The PDK used here is ASAP7 with modified .lib files: the timing, capacitance and power values were changed, while the .lef, .gds and wire RC files are unchanged. All results below are for the modified .lib, and differ from what the original PDK gives.

## src/rtl/axi_fifo_rr_arbiter.sv

```systemverilog
// axi_fifo_rr_arbiter: round-robin arbiter sharing one AXI-stream FIFO write port between NUM_SRC sources
module axi_fifo_rr_arbiter #(
  parameter int FIFO_WIDTH = 2,
  parameter int NUM_SRC    = 4,
  parameter int MAX_BURST  = 8
) (
  input  logic                            aclk,
  input  logic                            rst,
  input  logic [NUM_SRC*8*FIFO_WIDTH-1:0] iAXI_data,
  input  logic [NUM_SRC-1:0]              iAXI_valid,
  input  logic [NUM_SRC-1:0]              iAXI_tuser,
  output logic [NUM_SRC-1:0]              iAXI_ready,
  output logic [8*FIFO_WIDTH-1:0]         oAXI_data,
  output logic                            oAXI_valid,
  output logic                            oAXI_tuser,
  input  logic                            oAXI_ready,
  input  logic [NUM_SRC-1:0]              src_en,
  output logic [$clog2(NUM_SRC)-1:0]      grant_id,
  output logic                            busy
);
  localparam int W  = 8*FIFO_WIDTH;
  localparam int IW = $clog2(NUM_SRC);
  localparam int CW = $clog2(MAX_BURST+1);
  typedef enum logic {IDLE, GRANT} state_t;
  state_t             state_q;
  logic [IW-1:0]      grant_q, last_q, pick;
  logic [CW-1:0]      cnt_q;
  logic [NUM_SRC-1:0] req;
  logic               gnt, vg, tg, beat;
  int                 j;
  assign req        = iAXI_valid & src_en;
  assign gnt        = state_q == GRANT;
  assign vg         = iAXI_valid[grant_q];
  assign tg         = iAXI_tuser[grant_q];
  assign beat       = gnt && vg && oAXI_ready;
  assign oAXI_valid = gnt && vg;
  assign oAXI_tuser = gnt && tg;
  assign oAXI_data  = gnt ? iAXI_data[grant_q*W +: W] : '0;
  assign iAXI_ready = (gnt && oAXI_ready) ? NUM_SRC'(1) << grant_q : '0;
  assign grant_id   = grant_q;
  assign busy       = gnt;
  // first requester after last_q with wrap; scanning downward lets the nearest one win
  always_comb begin
    pick = last_q;
    j = 0;
    for (int i = NUM_SRC; i >= 1; i--) begin
      j = (int'(last_q) + i) % NUM_SRC;
      if (req[IW'(j)]) pick = IW'(j);
    end
  end
  // arbitration state: grant in IDLE, count beats and release the burst in GRANT
  always_ff @(posedge aclk) begin
    if (!rst) begin
      state_q <= IDLE;
      last_q  <= IW'(NUM_SRC-1);
      grant_q <= '0;
      cnt_q   <= '0;
    end else if (!gnt) begin
      if (|req) begin
        state_q <= GRANT;
        grant_q <= pick;
        last_q  <= pick;
        cnt_q   <= '0;
      end
    end else if (!vg) begin
      state_q <= IDLE;
    end else if (beat) begin
      cnt_q <= cnt_q + 1'b1;
      if (tg || cnt_q == CW'(MAX_BURST-1)) state_q <= IDLE;
    end
  end
endmodule

```

## config.mk

```make
export PLATFORM = asap7
export DESIGN_NAME = axi_fifo_rr_arbiter
export DESIGN_NICKNAME = d
export VERILOG_FILES = /design/src/rtl/axi_fifo_rr_arbiter.sv
export SDC_FILE = /design/constraint.sdc
export NUM_CORES = 1
export LEC_CHECK = 0
export ABC_CLOCK_PERIOD_IN_PS = 289
export BC_NLDM_LIB_FILES = /design/modified/asap7sc7p5t_AO_RVT_FF_nldm_211120.lib /design/modified/asap7sc7p5t_INVBUF_RVT_FF_nldm_220122.lib /design/modified/asap7sc7p5t_OA_RVT_FF_nldm_211120.lib /design/modified/asap7sc7p5t_SIMPLE_RVT_FF_nldm_211120.lib /design/modified/asap7sc7p5t_SEQ_RVT_FF_nldm_220123.lib
export BUFFER_PORTS_ARGS = -buffer_cell BUFx2_ASAP7_75t_R
export CORE_UTILIZATION = 49
export CORNER = BC
export DETAILED_ROUTE_END_ITERATION = 8
export MAX_ROUTING_LAYER = M5
export PLACE_DENSITY = 0.9
export RECOVER_POWER = 100
export SYNTH_ARGS = -nofsm -noshare
export SYNTH_HDL_FRONTEND = slang
export SYNTH_SLANG_ARGS = --single-unit
```

## constraint.sdc

```tcl
# times in ps, capacitances in fF
create_clock -name aclk -period 289 [get_ports aclk]
set_clock_uncertainty 15 [all_clocks]
set_input_delay 57.8 -clock aclk [delete_from_list [all_inputs] [get_ports aclk]]
set_output_delay 57.8 -clock aclk [all_outputs]
set_load 2 [all_outputs]
```

## asap7_excerpts/config.mk

```make
# Some lines of asap7/config.mk
# A value set with ?= is a default, which the design's own settings replace.
export DONT_USE_CELLS          = *x1p*_ASAP7* *xp*_ASAP7*
export DONT_USE_CELLS          += SDF* ICG*
export IO_PLACER_H             ?= M4
export IO_PLACER_V             ?= M5
export MIN_ROUTING_LAYER       ?= M2
export MIN_CLK_ROUTING_LAYER   ?= M4
export MAX_ROUTING_LAYER       ?= M7
```

## asap7_excerpts/tech.lef

```lef
# Some lines of asap7/lef/asap7_tech_1x_201209.lef
LAYER M2
  TYPE ROUTING ;
  DIRECTION HORIZONTAL ;
  WIDTH 0.018 ;
  PITCH 0.045 0.036 ;
END M2
LAYER M3
  TYPE ROUTING ;
  DIRECTION VERTICAL ;
  PITCH 0.036 ;
  WIDTH 0.018 ;
END M3
LAYER M4
  TYPE ROUTING ;
  DIRECTION HORIZONTAL ;
  PITCH 0.048 ;
  WIDTH 0.024 ;
END M4
LAYER M5
  TYPE ROUTING ;
  DIRECTION VERTICAL ;
  PITCH 0.048 ;
  WIDTH 0.024 ;
END M5
LAYER M6
  TYPE ROUTING ;
  DIRECTION HORIZONTAL ;
  PITCH 0.064 ;
  WIDTH 0.032 ;
END M6
LAYER M7
  TYPE ROUTING ;
  DIRECTION VERTICAL ;
  PITCH 0.064 ;
  WIDTH 0.032 ;
  TYPE ROUTING ;
  DIRECTION VERTICAL ;
END M7
# Some lines of asap7/lef/asap7sc7p5t_28_R_1x_220121a.lef
SITE asap7sc7p5t
  CLASS CORE ;
  SIZE 0.054 BY 0.270 ;
END asap7sc7p5t
```

## asap7_excerpts/setRC.tcl

```tcl
# Some lines of asap7/setRC.tcl
# Resistance in kohm and capacitance in fF, per um of wire. Final timing uses extracted values instead.
set_layer_rc -layer M2 -resistance 4.62311E-02 -capacitance 1.84542E-01
set_layer_rc -layer M3 -resistance 3.63251E-02 -capacitance 1.53955E-01
set_layer_rc -layer M4 -resistance 2.03083E-02 -capacitance 1.89434E-01
set_layer_rc -layer M5 -resistance 1.93005E-02 -capacitance 1.71593E-01
set_layer_rc -layer M6 -resistance 1.18619E-02 -capacitance 1.76146E-01
set_layer_rc -layer M7 -resistance 1.25311E-02 -capacitance 1.47030E-01
set_wire_rc -signal -resistance 3.23151E-02 -capacitance 1.73323E-01
set_wire_rc -clock -resistance 5.13971E-02 -capacitance 1.44549E-01
```

## asap7_excerpts/modified/cells.lib

```liberty
/* modified .lib (not the original values) */
/* Excerpt of the modified library that the flow read. It holds, for a selection of cell families,
   the type with the most total area after synthesis (run 1). Some cells of the worst setup path
   after layout (run 1) are included. Some of that path's arcs have their delay table, with only the
   index points near the path's slews and loads. Of an arc's conditions, only those that set its
   delay on the path are kept. The other tables are samples, cut to their first index points. All
   files have the units and conditions of the first. Everything else is left out. */
/* /design/modified/asap7sc7p5t_AO_RVT_FF_nldm_211120.lib (modified) */
library (asap7sc7p5t_AO_RVT_FF_nldm_211120) {
  delay_model : table_lookup;
  capacitive_load_unit (1,ff);
  leakage_power_unit : "1pW";
  time_unit : "1ps";
  voltage_unit : "1V";
  nom_voltage : 0.77;
  lu_table_template (delay_template_7x7_x1) {
    variable_1 : input_net_transition;
    variable_2 : total_output_net_capacitance;
  }
  power_lut_template (power_template_7x7_x1) {
    variable_1 : input_transition_time;
    variable_2 : total_output_net_capacitance;
  }
  cell (AO21x1_ASAP7_75t_R) {
    area : 0.08748;
    leakage_power () {
      value : 114.821;
    }
    pin (Y) {
      direction : output;
      function : "(A1 * A2) + (B)";
      timing () {
        related_pin : "A1";
        timing_sense : positive_unate;
        timing_type : combinational;
        cell_fall (delay_template_7x7_x1) {
          index_1 ("20, 40, 80");
          index_2 ("0.72, 1.44");
          values ( \
            "16.0183, 17.9108", \
            "19.6375, 21.5726", \
            "24.8241, 26.8845" \
          );
        }
      }
      internal_power () {
        related_pin : "B";
        when : "(!A1 * !A2)";
        rise_power (power_template_7x7_x1) {
          index_1 ("5, 10");
          index_2 ("0.72, 1.44");
          values ( \
            "0.123317, 0.129119", \
            "0.117396, 0.12217" \
          );
        }
      }
    }
    pin (A1) {
      direction : input;
      capacitance : 0.886611;
    }
    pin (A2) {
      direction : input;
      capacitance : 0.906867;
    }
    pin (B) {
      direction : input;
      capacitance : 0.907282;
    }
  }
}
/* /design/modified/asap7sc7p5t_INVBUF_RVT_FF_nldm_220122.lib (modified) */
library (asap7sc7p5t_INVBUF_RVT_FF_nldm_211120) {
  lu_table_template (delay_template_7x7_x1) {
    variable_1 : input_net_transition;
    variable_2 : total_output_net_capacitance;
  }
  cell (BUFx2_ASAP7_75t_R) {
    area : 0.0729;
    leakage_power () {
      value : 146.124;
    }
    pin (Y) {
      direction : output;
      function : "A";
      timing () {
        related_pin : "A";
        timing_sense : positive_unate;
        timing_type : combinational;
        cell_fall (delay_template_7x7_x1) {
          index_1 ("5, 10, 20");
          index_2 ("1.44, 2.88, 5.76");
          values ( \
            "12.5914, 14.6692, 18.2557", \
            "14.131, 16.2104, 19.7694", \
            "17.0691, 19.1566, 22.7182" \
          );
        }
      }
    }
    pin (A) {
      direction : input;
      capacitance : 0.750155;
    }
  }
  cell (INVx1_ASAP7_75t_R) {
    area : 0.04374;
    leakage_power () {
      value : 32.9424;
    }
    pin (Y) {
      direction : output;
      function : "!A";
    }
    pin (A) {
      direction : input;
      capacitance : 0.629019;
    }
  }
  cell (INVx2_ASAP7_75t_R) {
    area : 0.05832;
    pin (Y) {
      direction : output;
      function : "!A";
      timing () {
        related_pin : "A";
        timing_sense : negative_unate;
        timing_type : combinational;
        cell_fall (delay_template_7x7_x1) {
          index_1 ("40, 80, 160");
          index_2 ("23.04, 46.08");
          values ( \
            "24.1034, 39.7166", \
            "31.1721, 47.3444", \
            "40.7342, 61.6456" \
          );
        }
      }
    }
    pin (A) {
      direction : input;
      capacitance : 1.21481;
    }
  }
}
/* /design/modified/asap7sc7p5t_OA_RVT_FF_nldm_211120.lib (modified) */
library (asap7sc7p5t_OA_RVT_FF_nldm_211120) {
  lu_table_template (delay_template_7x7_x1) {
    variable_1 : input_net_transition;
    variable_2 : total_output_net_capacitance;
  }
  cell (OA211x2_ASAP7_75t_R) {
    area : 0.11664;
    leakage_power () {
      value : 148.325;
    }
    pin (Y) {
      direction : output;
      function : "(A1 * B * C) + (A2 * B * C)";
      timing () {
        related_pin : "B";
        timing_sense : positive_unate;
        timing_type : combinational;
        when : "(A1 * A2 * C)";
        cell_fall (delay_template_7x7_x1) {
          index_1 ("5, 10, 20");
          index_2 ("1.44, 2.88");
          values ( \
            "17.3882, 19.3459", \
            "18.4651, 20.4205", \
            "20.5919, 22.5501" \
          );
        }
      }
    }
    pin (A1) {
      direction : input;
      capacitance : 0.741397;
    }
    pin (A2) {
      direction : input;
      capacitance : 0.781474;
    }
    pin (B) {
      direction : input;
      capacitance : 0.598713;
    }
    pin (C) {
      direction : input;
      capacitance : 0.612748;
    }
  }
}
/* /design/modified/asap7sc7p5t_SIMPLE_RVT_FF_nldm_211120.lib (modified) */
library (asap7sc7p5t_SIMPLE_RVT_FF_nldm_250407) {
  lu_table_template (delay_template_7x7) {
    variable_1 : input_net_transition;
    variable_2 : total_output_net_capacitance;
  }
  power_lut_template (power_template_7x7) {
    variable_1 : input_transition_time;
    variable_2 : total_output_net_capacitance;
  }
  cell (AND2x2_ASAP7_75t_R) {
    area : 0.08748;
    cell_leakage_power : 101.442;
    leakage_power () {
      value : 101.442;
    }
    pin (Y) {
      direction : output;
      function : "(A * B)";
      timing () {
        related_pin : "A";
        timing_sense : positive_unate;
        timing_type : combinational;
        cell_rise (delay_template_7x7) {
          index_1 ("5, 10");
          index_2 ("1.44, 2.88");
          values ( \
            "9.82207, 11.5039", \
            "10.4777, 12.1579" \
          );
        }
      }
      internal_power () {
        related_pin : "B";
        rise_power (power_template_7x7) {
          index_1 ("5, 10");
          index_2 ("1.44, 2.88");
          values ( \
            "0.646771, 0.668369", \
            "0.636991, 0.65587" \
          );
        }
      }
    }
    pin (A) {
      direction : input;
      capacitance : 0.780427;
    }
    pin (B) {
      direction : input;
      capacitance : 0.796275;
    }
  }
  cell (NAND2x1_ASAP7_75t_R) {
    area : 0.08748;
    cell_leakage_power : 86.1669;
    leakage_power () {
      value : 86.1669;
    }
    pin (Y) {
      direction : output;
      function : "(!A) + (!B)";
      timing () {
        related_pin : "A";
        timing_sense : negative_unate;
        timing_type : combinational;
        cell_rise (delay_template_7x7) {
          index_1 ("5, 10, 20");
          index_2 ("0.72, 1.44, 2.88");
          values ( \
            "3.95502, 4.97617, 6.96114", \
            "4.79093, 5.81818, 7.81667", \
            "6.27009, 7.49236, 9.56964" \
          );
        }
      }
    }
    pin (A) {
      direction : input;
      capacitance : 1.07898;
    }
    pin (B) {
      direction : input;
      capacitance : 1.08055;
    }
  }
  cell (NOR3x1_ASAP7_75t_R) {
    area : 0.16038;
    cell_leakage_power : 93.0945;
    leakage_power () {
      value : 93.0945;
    }
    pin (Y) {
      direction : output;
      function : "(!A * !B * !C)";
      timing () {
        related_pin : "A";
        timing_sense : negative_unate;
        timing_type : combinational;
        cell_rise (delay_template_7x7) {
          index_1 ("5, 10, 20");
          index_2 ("0.72, 1.44");
          values ( \
            "3.92946, 5.13845", \
            "4.72753, 5.95271", \
            "5.73581, 7.34862" \
          );
        }
      }
    }
    pin (A) {
      direction : input;
      capacitance : 1.34912;
    }
    pin (B) {
      direction : input;
      capacitance : 1.3127;
    }
    pin (C) {
      direction : input;
      capacitance : 1.27577;
    }
  }
  cell (OR2x2_ASAP7_75t_R) {
    area : 0.08748;
    cell_leakage_power : 137.771;
    leakage_power () {
      value : 137.771;
    }
    pin (Y) {
      direction : output;
      function : "(A) + (B)";
      timing () {
        related_pin : "B";
        timing_sense : positive_unate;
        timing_type : combinational;
        cell_fall (delay_template_7x7) {
          index_1 ("5, 10");
          index_2 ("1.44, 2.88");
          values ( \
            "8.27475, 9.52287", \
            "9.03501, 10.2853" \
          );
        }
      }
    }
    pin (A) {
      direction : input;
      capacitance : 0.551154;
    }
    pin (B) {
      direction : input;
      capacitance : 0.54916;
    }
  }
  cell (XOR2x2_ASAP7_75t_R) {
    area : 0.16038;
    cell_leakage_power : 171.915;
    leakage_power () {
      value : 171.915;
    }
    pin (Y) {
      direction : output;
      function : "(A * !B) + (!A * B)";
      timing () {
        related_pin : "A";
        timing_sense : non_unate;
        timing_type : combinational;
        cell_rise (delay_template_7x7) {
          index_1 ("5, 10");
          index_2 ("1.44, 2.88, 5.76");
          values ( \
            "18.0726, 20.0952, 23.5384", \
            "19.2206, 21.2465, 24.6889" \
          );
        }
      }
    }
    pin (A) {
      direction : input;
      capacitance : 0.91616;
    }
    pin (B) {
      direction : input;
      capacitance : 0.995201;
    }
  }
}
/* /design/modified/asap7sc7p5t_SEQ_RVT_FF_nldm_220123.lib (modified) */
library (asap7sc7p5t_SEQ_RVT_FF_nldm_220123) {
  lu_table_template (delay_template_7x7) {
    variable_1 : input_net_transition;
    variable_2 : total_output_net_capacitance;
  }
  power_lut_template (passive_power_template_7x1) {
    variable_1 : input_transition_time;
  }
  cell (DFFHQNx1_ASAP7_75t_R) {
    area : 0.2916;
    leakage_power () {
      value : 268.242;
    }
    pin (QN) {
      direction : output;
      function : "IQN";
      timing () {
        related_pin : "CLK";
        timing_sense : non_unate;
        timing_type : rising_edge;
        cell_rise (delay_template_7x7) {
          index_1 ("10, 20");
          index_2 ("1.44, 2.88");
          values ( \
            "29.7369, 33.9356", \
            "31.7433, 35.9364" \
          );
        }
      }
    }
    pin (CLK) {
      direction : input;
      capacitance : 0.741254;
      internal_power () {
        when : "(!D * !QN)";
        fall_power (passive_power_template_7x1) {
          index_1 ("5, 10, 20");
          values ( \
            "0.802932, 0.796451, 0.790682" \
          );
        }
      }
    }
    pin (D) {
      direction : input;
      capacitance : 0.882317;
    }
    ff (IQN,IQNN) {
      clocked_on : "CLK";
      next_state : "!D";
    }
  }
}
```

Results with the modified .lib:
== After elaboration in Yosys (flattened, before gate mapping) ==
Index checks and enable logic that the tools add are counted.

* Register bits after elaboration: 9
* Input port bits: 79
* Logic and storage cells: 61

* Add/sub/neg operators: 5
* Magnitude comparators: 5
* Equality and inequality tests: 3
* Shift-type cells: 2
* Mux-type cells: 31
* Bitwise gates (word level): 2
* Reduce and logical (&&, ||, !) cells: 9

{| class="wikitable"
|+ Operators by type and width
! operator !! number
|-
| $shiftx 64x7->16 || 1
|-
| $mux 4 || 5
|-
| $lt 2x4->1 const B || 4
|-
| $mux 16 || 1
|-
| $mux 1 || 15
|-
| $bmux 1 s2 || 6
|-
| $mux 2 || 4
|-
| $add 2x1->2 const B || 2
|-
| $add 2x2->2 const B || 2
|-
| $add 4x1->4 const B || 1
|-
| $and 4x4->4 || 1
|-
| $eq 4x3->1 const B || 1
|-
| $logic_and 1x1->1 || 4
|-
| $ne 2x1->1 const B || 2
|-
| $reduce_or 4->1 || 1
|-
| $shl 1x2->4 const A || 1
|-
| $lt 2x3->1 const B || 1
|-
| $reduce_and 3->1 || 1
|-
| $reduce_and 2->1 || 1
|-
| $reduce_bool 2->1 || 1
|-
| $logic_or 1x1->1 || 1
|-
| $not 1->1 || 1
|}

== Logic depth before layout (Yosys ltp) ==
Gate-level depths: netlist (run 1).

* Depth after elaboration: 8
* Mapped depth: 7
* Mapped depth without buffers: 5

== Worst setup path before layout (run 1) ==
OpenSTA, ideal clock, no wires.

* Path type: reg2out
* Start: reg grant_q[0] (netlist: grant_id[0])
* End: out oAXI_data[10]
* Arrival time: 118.2 ps
* Slack: 98.0 ps
* Cell stages (with the launch flop): 7
* Buffers on the path: 3
* Path through: DFFHQNx1 > BUFx4f > BUFx4f > BUFx6f > AND2x2 > AO21x1 > OA211x2

* Word-level cells in the longest chain between the ends: 2

{| class="wikitable"
|+ RTL lines
! element !! line !! source
|-
| from (decl) || 26 || <nowiki>logic [IW-1:0] grant_q, last_q, pick;</nowiki>
|-
| from (signal assigned) || 61 || <nowiki>grant_q <= pick;</nowiki>
|-
| $shiftx 64x7->16 || 38 || <nowiki>assign oAXI_data = gnt ? iAXI_data[grant_q*W +: W] : '0;</nowiki>
|-
| $mux 16 || 38 ||
|-
| to (decl) || 13 || <nowiki>output logic [8*FIFO_WIDTH-1:0] oAXI_data,</nowiki>
|}

No other way between the ends.

== Worst setup path in the final report (run 1) ==
* Start: reg grant_q[0] (netlist: grant_id[0])
* End: out oAXI_data[11]

Same word-level chain as after synthesis.

== The excerpt's cells in the synthesized netlist (run 1) ==
{| class="wikitable"
|+ Instances and area
! library cell !! number !! area (µm²)
|-
| AND2x2 || 37 || 3.237
|-
| AO21x1 || 34 || 2.974
|-
| DFFHQNx1 || 9 || 2.624
|-
| OA211x2 || 21 || 2.449
|-
| OR2x2 || 16 || 1.400
|-
| NAND2x1 || 13 || 1.137
|-
| INVx1 || 13 || 0.569
|-
| NOR3x1 || 3 || 0.481
|-
| BUFx2 || 6 || 0.437
|-
| XOR2x2 || 1 || 0.160
|-
| INVx2 || 2 || 0.117
|-
| other types (20) || 47 || 5.424
|-
| total || 202 || 21.010
|}

== Worst setup path after layout (run 1), arc by arc ==
With extracted wires. A load is pins plus wire; the timer also models wire resistance, so a delay can differ from the table's value at that load.

* Path type: reg2out
* Clock arrival at the launching flip-flop: 28.7 ps

{| class="wikitable"
|+ Arcs
! library cell !! pins !! edges !! wire delay to the input (ps) !! input slew (ps) !! fanout !! load capacitance (fF) !! cell delay (ps)
|-
| DFFHQNx1 || CLK -> QN || rise -> rise || 0.0 || 16.0 || 1 || 1.81 || 31.9
|-
| BUFx6f || A -> Y || rise -> rise || 0.1 || 15.2 || 44 || 39.98 || 23.3
|-
| INVx2 || A -> Y || rise -> fall || 10.7 || 56.0 || 35 || 34.12 || 32.4
|-
| AO21x1 || A1 -> Y || fall -> fall || 3.8 || 59.7 || 1 || 0.81 || 22.4
|-
| OR2x2 || B -> Y || fall -> fall || 0.1 || 7.6 || 1 || 0.64 || 8.0
|-
| OA211x2 || B -> Y || fall -> fall || 0.0 || 3.3 || 1 || 0.81 || 16.1
|-
| BUFx2 || A -> Y || fall -> fall || 0.1 || 7.0 || 1 || 2.17 || 14.2
|}

* Arrival time: 192.1 ps
* Required time: 216.2 ps
* Slack: 24.1 ps

Results with the modified .lib:
==> results of run 1 <==
path summary, 6_finish.rpt:
check,start,to,cells past startpoint
worst min register to register,cnt_q[0],cnt_q[0],2
worst min-delay path,cnt_q[0],cnt_q[0],2
worst max register to register,grant_id[0],cnt_q[2],6
worst max-delay path,grant_id[0],oAXI_data[11],6
per-stage QoR:
stage	total power, W	cells	instance area, um2	utilization, %
finish	0.000342	342	28.9	71.8
floorplan	0.000265	202	21.0	-
global placement	0.000304	338	28.6	71.2
CTS	0.000343	342	28.9	71.9
global route	0.000353	342	28.9	71.8
detailed placement	0.000306	338	28.6	71.2
synthesized netlist by cell type, drive strengths merged:
| master | number | area [um2] |
|---|---|---|
| OR3 | 3 | 0.262 |
| DFFHQN | 9 | 2.62 |
| AND2 | 37 | 3.24 |
| OR2 | 16 | 1.40 |
| NAND2 | 13 | 1.14 |
| NOR3 | 3 | 0.481 |
| AO32 | 1 | 0.117 |
| NOR2 | 1 | 0.0875 |
| BUF | 15 | 1.46 |
| OA211 | 21 | 2.45 |
| AO31 | 1 | 0.233 |
| XOR2 | 1 | 0.160 |
| AOI211 | 3 | 0.525 |
| NAND3 | 1 | 0.160 |
| OAI21 | 3 | 0.350 |
| INV | 15 | 0.685 |
| OA21 | 7 | 0.714 |
| AO21 | 35 | 3.08 |
| AND4 | 3 | 0.335 |
| AOI21 | 2 | 0.233 |
| OR5 | 1 | 0.117 |
| AND3 | 7 | 0.612 |
| AOI22 | 1 | 0.146 |
| AO22 | 3 | 0.408 |
flip-flops by register name, summed over array words and instances (netlist names):
register  count
busy          1
cnt_q         4
grant_id      2
last_q        2
metal layers:
| layer | global-route usage, % | routed length, um | vias up |
|---|---|---|---|
| M1 | - | - | 894 |
| M2 | 19.8 | 194 | 1039 |
| M3 | 17.5 | 228 | 167 |
| M4 | 3.25 | 70 | 54 |
| M5 | 4.77 | 69 | 0 |
| M6 | - | 0 | 0 |
| M7 | - | 0 | - |
where the power goes:
group / switching [W] / internal, W
Clock: 0.0000217 / 0.0000169
Combinational: 0.000110 / 0.000128
Sequential: 0.00000709 / 0.0000588
Total: 0.000139 / 0.000203
cell type report:
cell class	count	area, um2	area share [%]
Tap cell	46	1.34	4.64
Inverter	15	0.671	2.32
Multi-Input combinational cell	163	16.2	56.2
Clock buffer	4	0.292	1.01
Timing Repair Buffer	105	7.74	26.8
Sequential cell	9	2.62	9.08
worst max-delay path, cell delays in order, from the launching register on:
cell and delay, ps:
DFFHQNx1 32, BUFx6f 23, INVx2 32, AO21x1 22, OR2x2 8, OA211x2 16, BUFx2 14
kinds of logic after synthesis:
logic type,share of synthesized area [%]
AND/OR/NAND/NOR,37.3
XOR/XNOR,0.763
buffers and inverters,10.2
flip-flops,12.5
AO/OA/AOI/OAI,39.3
==> results.yml, run 1 <==
final_layout:
  syn_to_final_growth_pct: 37.6
  num_antenna_cells: 0
  layout-drive-gt1-share_pct: 66.6
  fillers: 251
  final_common_cell: "BUFx2"
  final_nets: 376
  final_cell_mix: "BUFx2, AND2x2, AO21x1"
clocking:
  cts_tree: "done"
  cts-buffers-inserted: 3
  htreeDepth: 1
  cts_resized: 0
  clock_latency_ps: 29
  clkSlewWorstSetupHoldPaths_ps: 16
  cts.sinks: 9
  postCtsSetupRepairBufs: 0
  cts_hold_buf: 0
  clockBufferDepth: 2
  cts-root-buf: "BUFx2"
sta:
  fin_ws_ps: 24.1
  tns_ps: 0
  rsz0062_at_grt: "false"
  drv_slew: 0
  tightestPinTransition_ps: 73.3
  hold_viol_final: 0
  max_freq_mhz: 3780
  slew_headroom_pct: 77.1
  period_needed_ps: 265
  period_share_pct: 91.7
  hold_slack_ps: 24.8
  setup_viol: 0
setup_path:
  end_kind: "output port"
  path_class: "flip-flop to output port"
  crit_arrival_ps: 192
  cp_max_fo: 44
  cp-start-kind: "flip-flop"
  cp_data_required_time_ps: 216
  r2r_setup_slack_ps: 121
route:
  via_count: 2154
  drtIter0Drc: 54
  first_pass_iters: 3
  wl_um: 563
  post_drt_via_cell_ratio: 6.30
  ant_nets: 0
  post_drt_wl_per_cell_um: 1.65
  drc: 0
floorplanning:
  die_h_um: 8.55
  die_w_um: 8.55
  start_util_pct: 52.2
  core_um2: 40.2
  num_rows: 23
  die-area_um2: 73.1
  io_pins: 104
synth:
  yosys_warnings: 1
  ys_types: 31
  yosysSeqAreaShare_pct: 12.5
  syn-cell-area_um2: 21.0
  synth.ff_latch_count: 9
  synthesis.nets: 281
  syn_area_per_cell_um2: 0.104
  synth_cells: 202
grt:
  grt_max_degree: 45
  grt_overflow: 0
  grt_pass1_wl_um: 869
  grt_usage_pct: 12.1
  grt_pass1_vias: 2088
pwr:
  leakage_nw: 27.1
  power_density_mw_per_mm2: 11800
  max-vdd-ir-drop_uv: 3370
placed_design:
  dp_hpwl_um: 468
  place_ws_ps: 61.1
  gp_congestion: 0.603
  port_buffers: 103
hold_path:
  min_path_type: "flip-flop to flip-flop"
run:
  maxCapViolCount: 0
status:
  status: "completed"
No activity file was read; power rests on OpenSTA's default activity.
==> run 2, diff against run 1 <==
--- a/config.mk
+++ b/config.mk
@@ -8,6 +8,7 @@
 export ABC_CLOCK_PERIOD_IN_PS = 289
 export BC_NLDM_LIB_FILES = /design/modified/asap7sc7p5t_AO_RVT_FF_nldm_211120.lib /design/modified/asap7sc7p5t_INVBUF_RVT_FF_nldm_220122.lib /design/modified/asap7sc7p5t_OA_RVT_FF_nldm_211120.lib /design/modified/asap7sc7p5t_SIMPLE_RVT_FF_nldm_211120.lib /design/modified/asap7sc7p5t_SEQ_RVT_FF_nldm_220123.lib
 export BUFFER_PORTS_ARGS = -buffer_cell BUFx2_ASAP7_75t_R
+export CAP_MARGIN = 20
 export CORE_UTILIZATION = 49
 export CORNER = BC
 export DETAILED_ROUTE_END_ITERATION = 8
==> constraint.sdc (replaced) <==
# times in ps, capacitances in fF
create_clock -name aclk -period 289 [get_ports aclk]
set_clock_uncertainty 15 [all_clocks]
set_input_delay 28.9 -clock aclk [delete_from_list [all_inputs] [get_ports aclk]]
set_output_delay 28.9 -clock aclk [all_outputs]
set_load 2 [all_outputs]
Results with the modified .lib:
==> results.yml, run 2 (synthesized netlist as in run 1, its figures left out) <==
route:
  wl_m2_um: 193
  drtIter0Drc: 60
  first_pass_iters: 3
  post_drt_via_cell_ratio: 6.27
  via_count: 2151
  post_drt_wl_per_cell_um: 1.67
  m4WireLength_um: 72
  ant_nets: 0
  drc: 0
  wl_um: 572
  routed.top_layer: "M5"
  m3WireLength_um: 238
hold_path:
  hp-start: "oAXI_ready"
  hold_path_depth: 4
  min_path_type: "input port to flip-flop"
  whs_endpoint: "busy"
pwr:
  seq_power_share_pct: 20.8
  intPower_w: 0.000203
  max-vdd-ir-drop_uv: 3400
  leakage_nw: 27.0
  clock_power_share_pct: 11.2
  switching_share_pct: 40.6
  power_density_mw_per_mm2: 11800
  p_sw_w: 0.000139
  pwr-share-comb_pct: 68.0
setup_path:
  crit_path_frequent_cell: "BUFx2"
  reg2reg_depth: 6
  r2r_setup_slack_ps: 69
  r2r-end: "cnt_q[2]"
  crit_arrival_ps: 218
  critPathLaunch: "grant_id[0]"
  cp_max_fo: 26
  cp-start-kind: "flip-flop"
  worstPathCellList: "BUFx2 > AND2x2 > AO21x1 > OR2x2 > OA211x2 > BUFx2"
  rr_startpoint: "grant_id[0]"
  max_stage_delay_ps: 61
  path_class: "flip-flop to output port"
  cp_data_required_time_ps: 245
  end_kind: "output port"
  cp_slowest_cell: "DFFHQNx1"
clocking:
  cts-buffers-inserted: 3
  htreeDepth: 1
  clockBufferDepth: 2
  cts.sinks: 9
  clkSlewWorstSetupHoldPaths_ps: 15
  cts-root-buf: "BUFx2"
  clock_latency_ps: 29
  postCtsSetupRepairBufs: 0
  cts_tree: "done"
final_layout:
  largest_reg_flops: 4
  num_antenna_cells: 0
  finalInstanceArea_um2: 28.9
  fillers: 234
  layout-drive-gt1-share_pct: 66.7
  syn_to_final_growth_pct: 37.6
  final_nets: 377
  regMostFlops: "cnt_q"
  final_common_cell: "BUFx2"
  final_cell_mix: "BUFx2, AND2x2, AO21x1"
placed_design:
  place_area_um2: 28.6
  port_buffers: 103
  dp_hpwl_um: 474
  gp_congestion: 0.613
sta:
  hold_viol_final: 0
  tightestPinTransition_ps: 86.0
  drv_slew: 0
  rsz0062_at_grt: "false"
  setup_viol: 0
  slew_headroom_pct: 73.1
  tns_ps: 0
  max_freq_mhz: 3810
  period_needed_ps: 262
  period_share_pct: 90.7
grt:
  grt_pass1_vias: 2010
  grt_pass1_wl_um: 870
  grt_max_degree: 36
  grt_overflow: 0
  grt_usage_pct: 12.2
floorplanning:
  die_w_um: 8.55
  die-area_um2: 73.1
  io_pins: 104
  core_um2: 40.2
  die_h_um: 8.55
  num_rows: 23
  start_util_pct: 52.2
run:
  maxCapViolCount: 0
status:
  status: "completed"
==> run 2: cell type report <==
class / instances / area (um2) / area share, %
Clock buffer: 4 / 0.292 / 1.01
Inverter: 15 / 0.671 / 2.32
Multi-Input combinational cell: 163 / 16.2 / 56.2
Sequential cell: 9 / 2.62 / 9.08
Tap cell: 46 / 1.34 / 4.64
Timing Repair Buffer: 106 / 7.74 / 26.8
==> run 2: worst max-delay path: cells and delay by family (launching register included) <==
family          cells  cell delay (ps)
buf+inv             2               63
flops               1               61
compound gates      2               29
simple gates        2               28
==> run 2: what timing repair did <==
| action | in CTS | in global routing |
|---|---|---|
| setup endpoints to repair | 0 | 0 |
| endpoints found under the hold margin | 0 | 1 |
| resized for setup | 0 | 0 |
| hold buffers | 0 | 1 |
==> run 2: power groups by stage <==
stage	sequential [W]	combinational, W	clock (W)
after global placement	0.0000732	0.000231	0
after CTS	0.0000716	0.000233	0.0000386
after global routing	0.0000718	0.000240	0.0000411
after detailed placement	0.0000733	0.000233	0
after floorplan	0.0000654	0.000200	0
final	0.0000711	0.000232	0.0000382
==> run 2: layer usage <==
metal | track usage [%] | vias up
M7 | - | -
M6 | - | 0
M5 | 4.77 | 0
M4 | 3.25 | 55
M3 | 17.5 | 165
M2 | 20.2 | 1035
M1 | - | 896
==> run 2: worst max-delay path by stage <==
| stage | end | cells after the start |
|---|---|---|
| after floorplan | oAXI_data[10] | 6 |
| after global placement | oAXI_data[3] | 5 |
| after detailed placement | oAXI_data[14] | 5 |
| after CTS | oAXI_data[1] | 5 |
| after global routing | oAXI_data[3] | 6 |
| final | oAXI_data[3] | 6 |
==> run 2: through the flow <==
step | hold WS (ps) | total power, W | std cells | utilization, % | worst slack, ps
global route | 11.3 | 0.000353 | 343 | 71.8 | 20.0
floorplan | 13.0 | 0.000265 | 202 | - | 127
detailed placement | 23.5 | 0.000306 | 338 | 71.2 | 76.8
finish | 12.1 | 0.000341 | 343 | 71.8 | 26.8
CTS | 0.755 | 0.000344 | 342 | 71.9 | 43.4
global placement | 23.4 | 0.000304 | 338 | 71.2 | 78.4
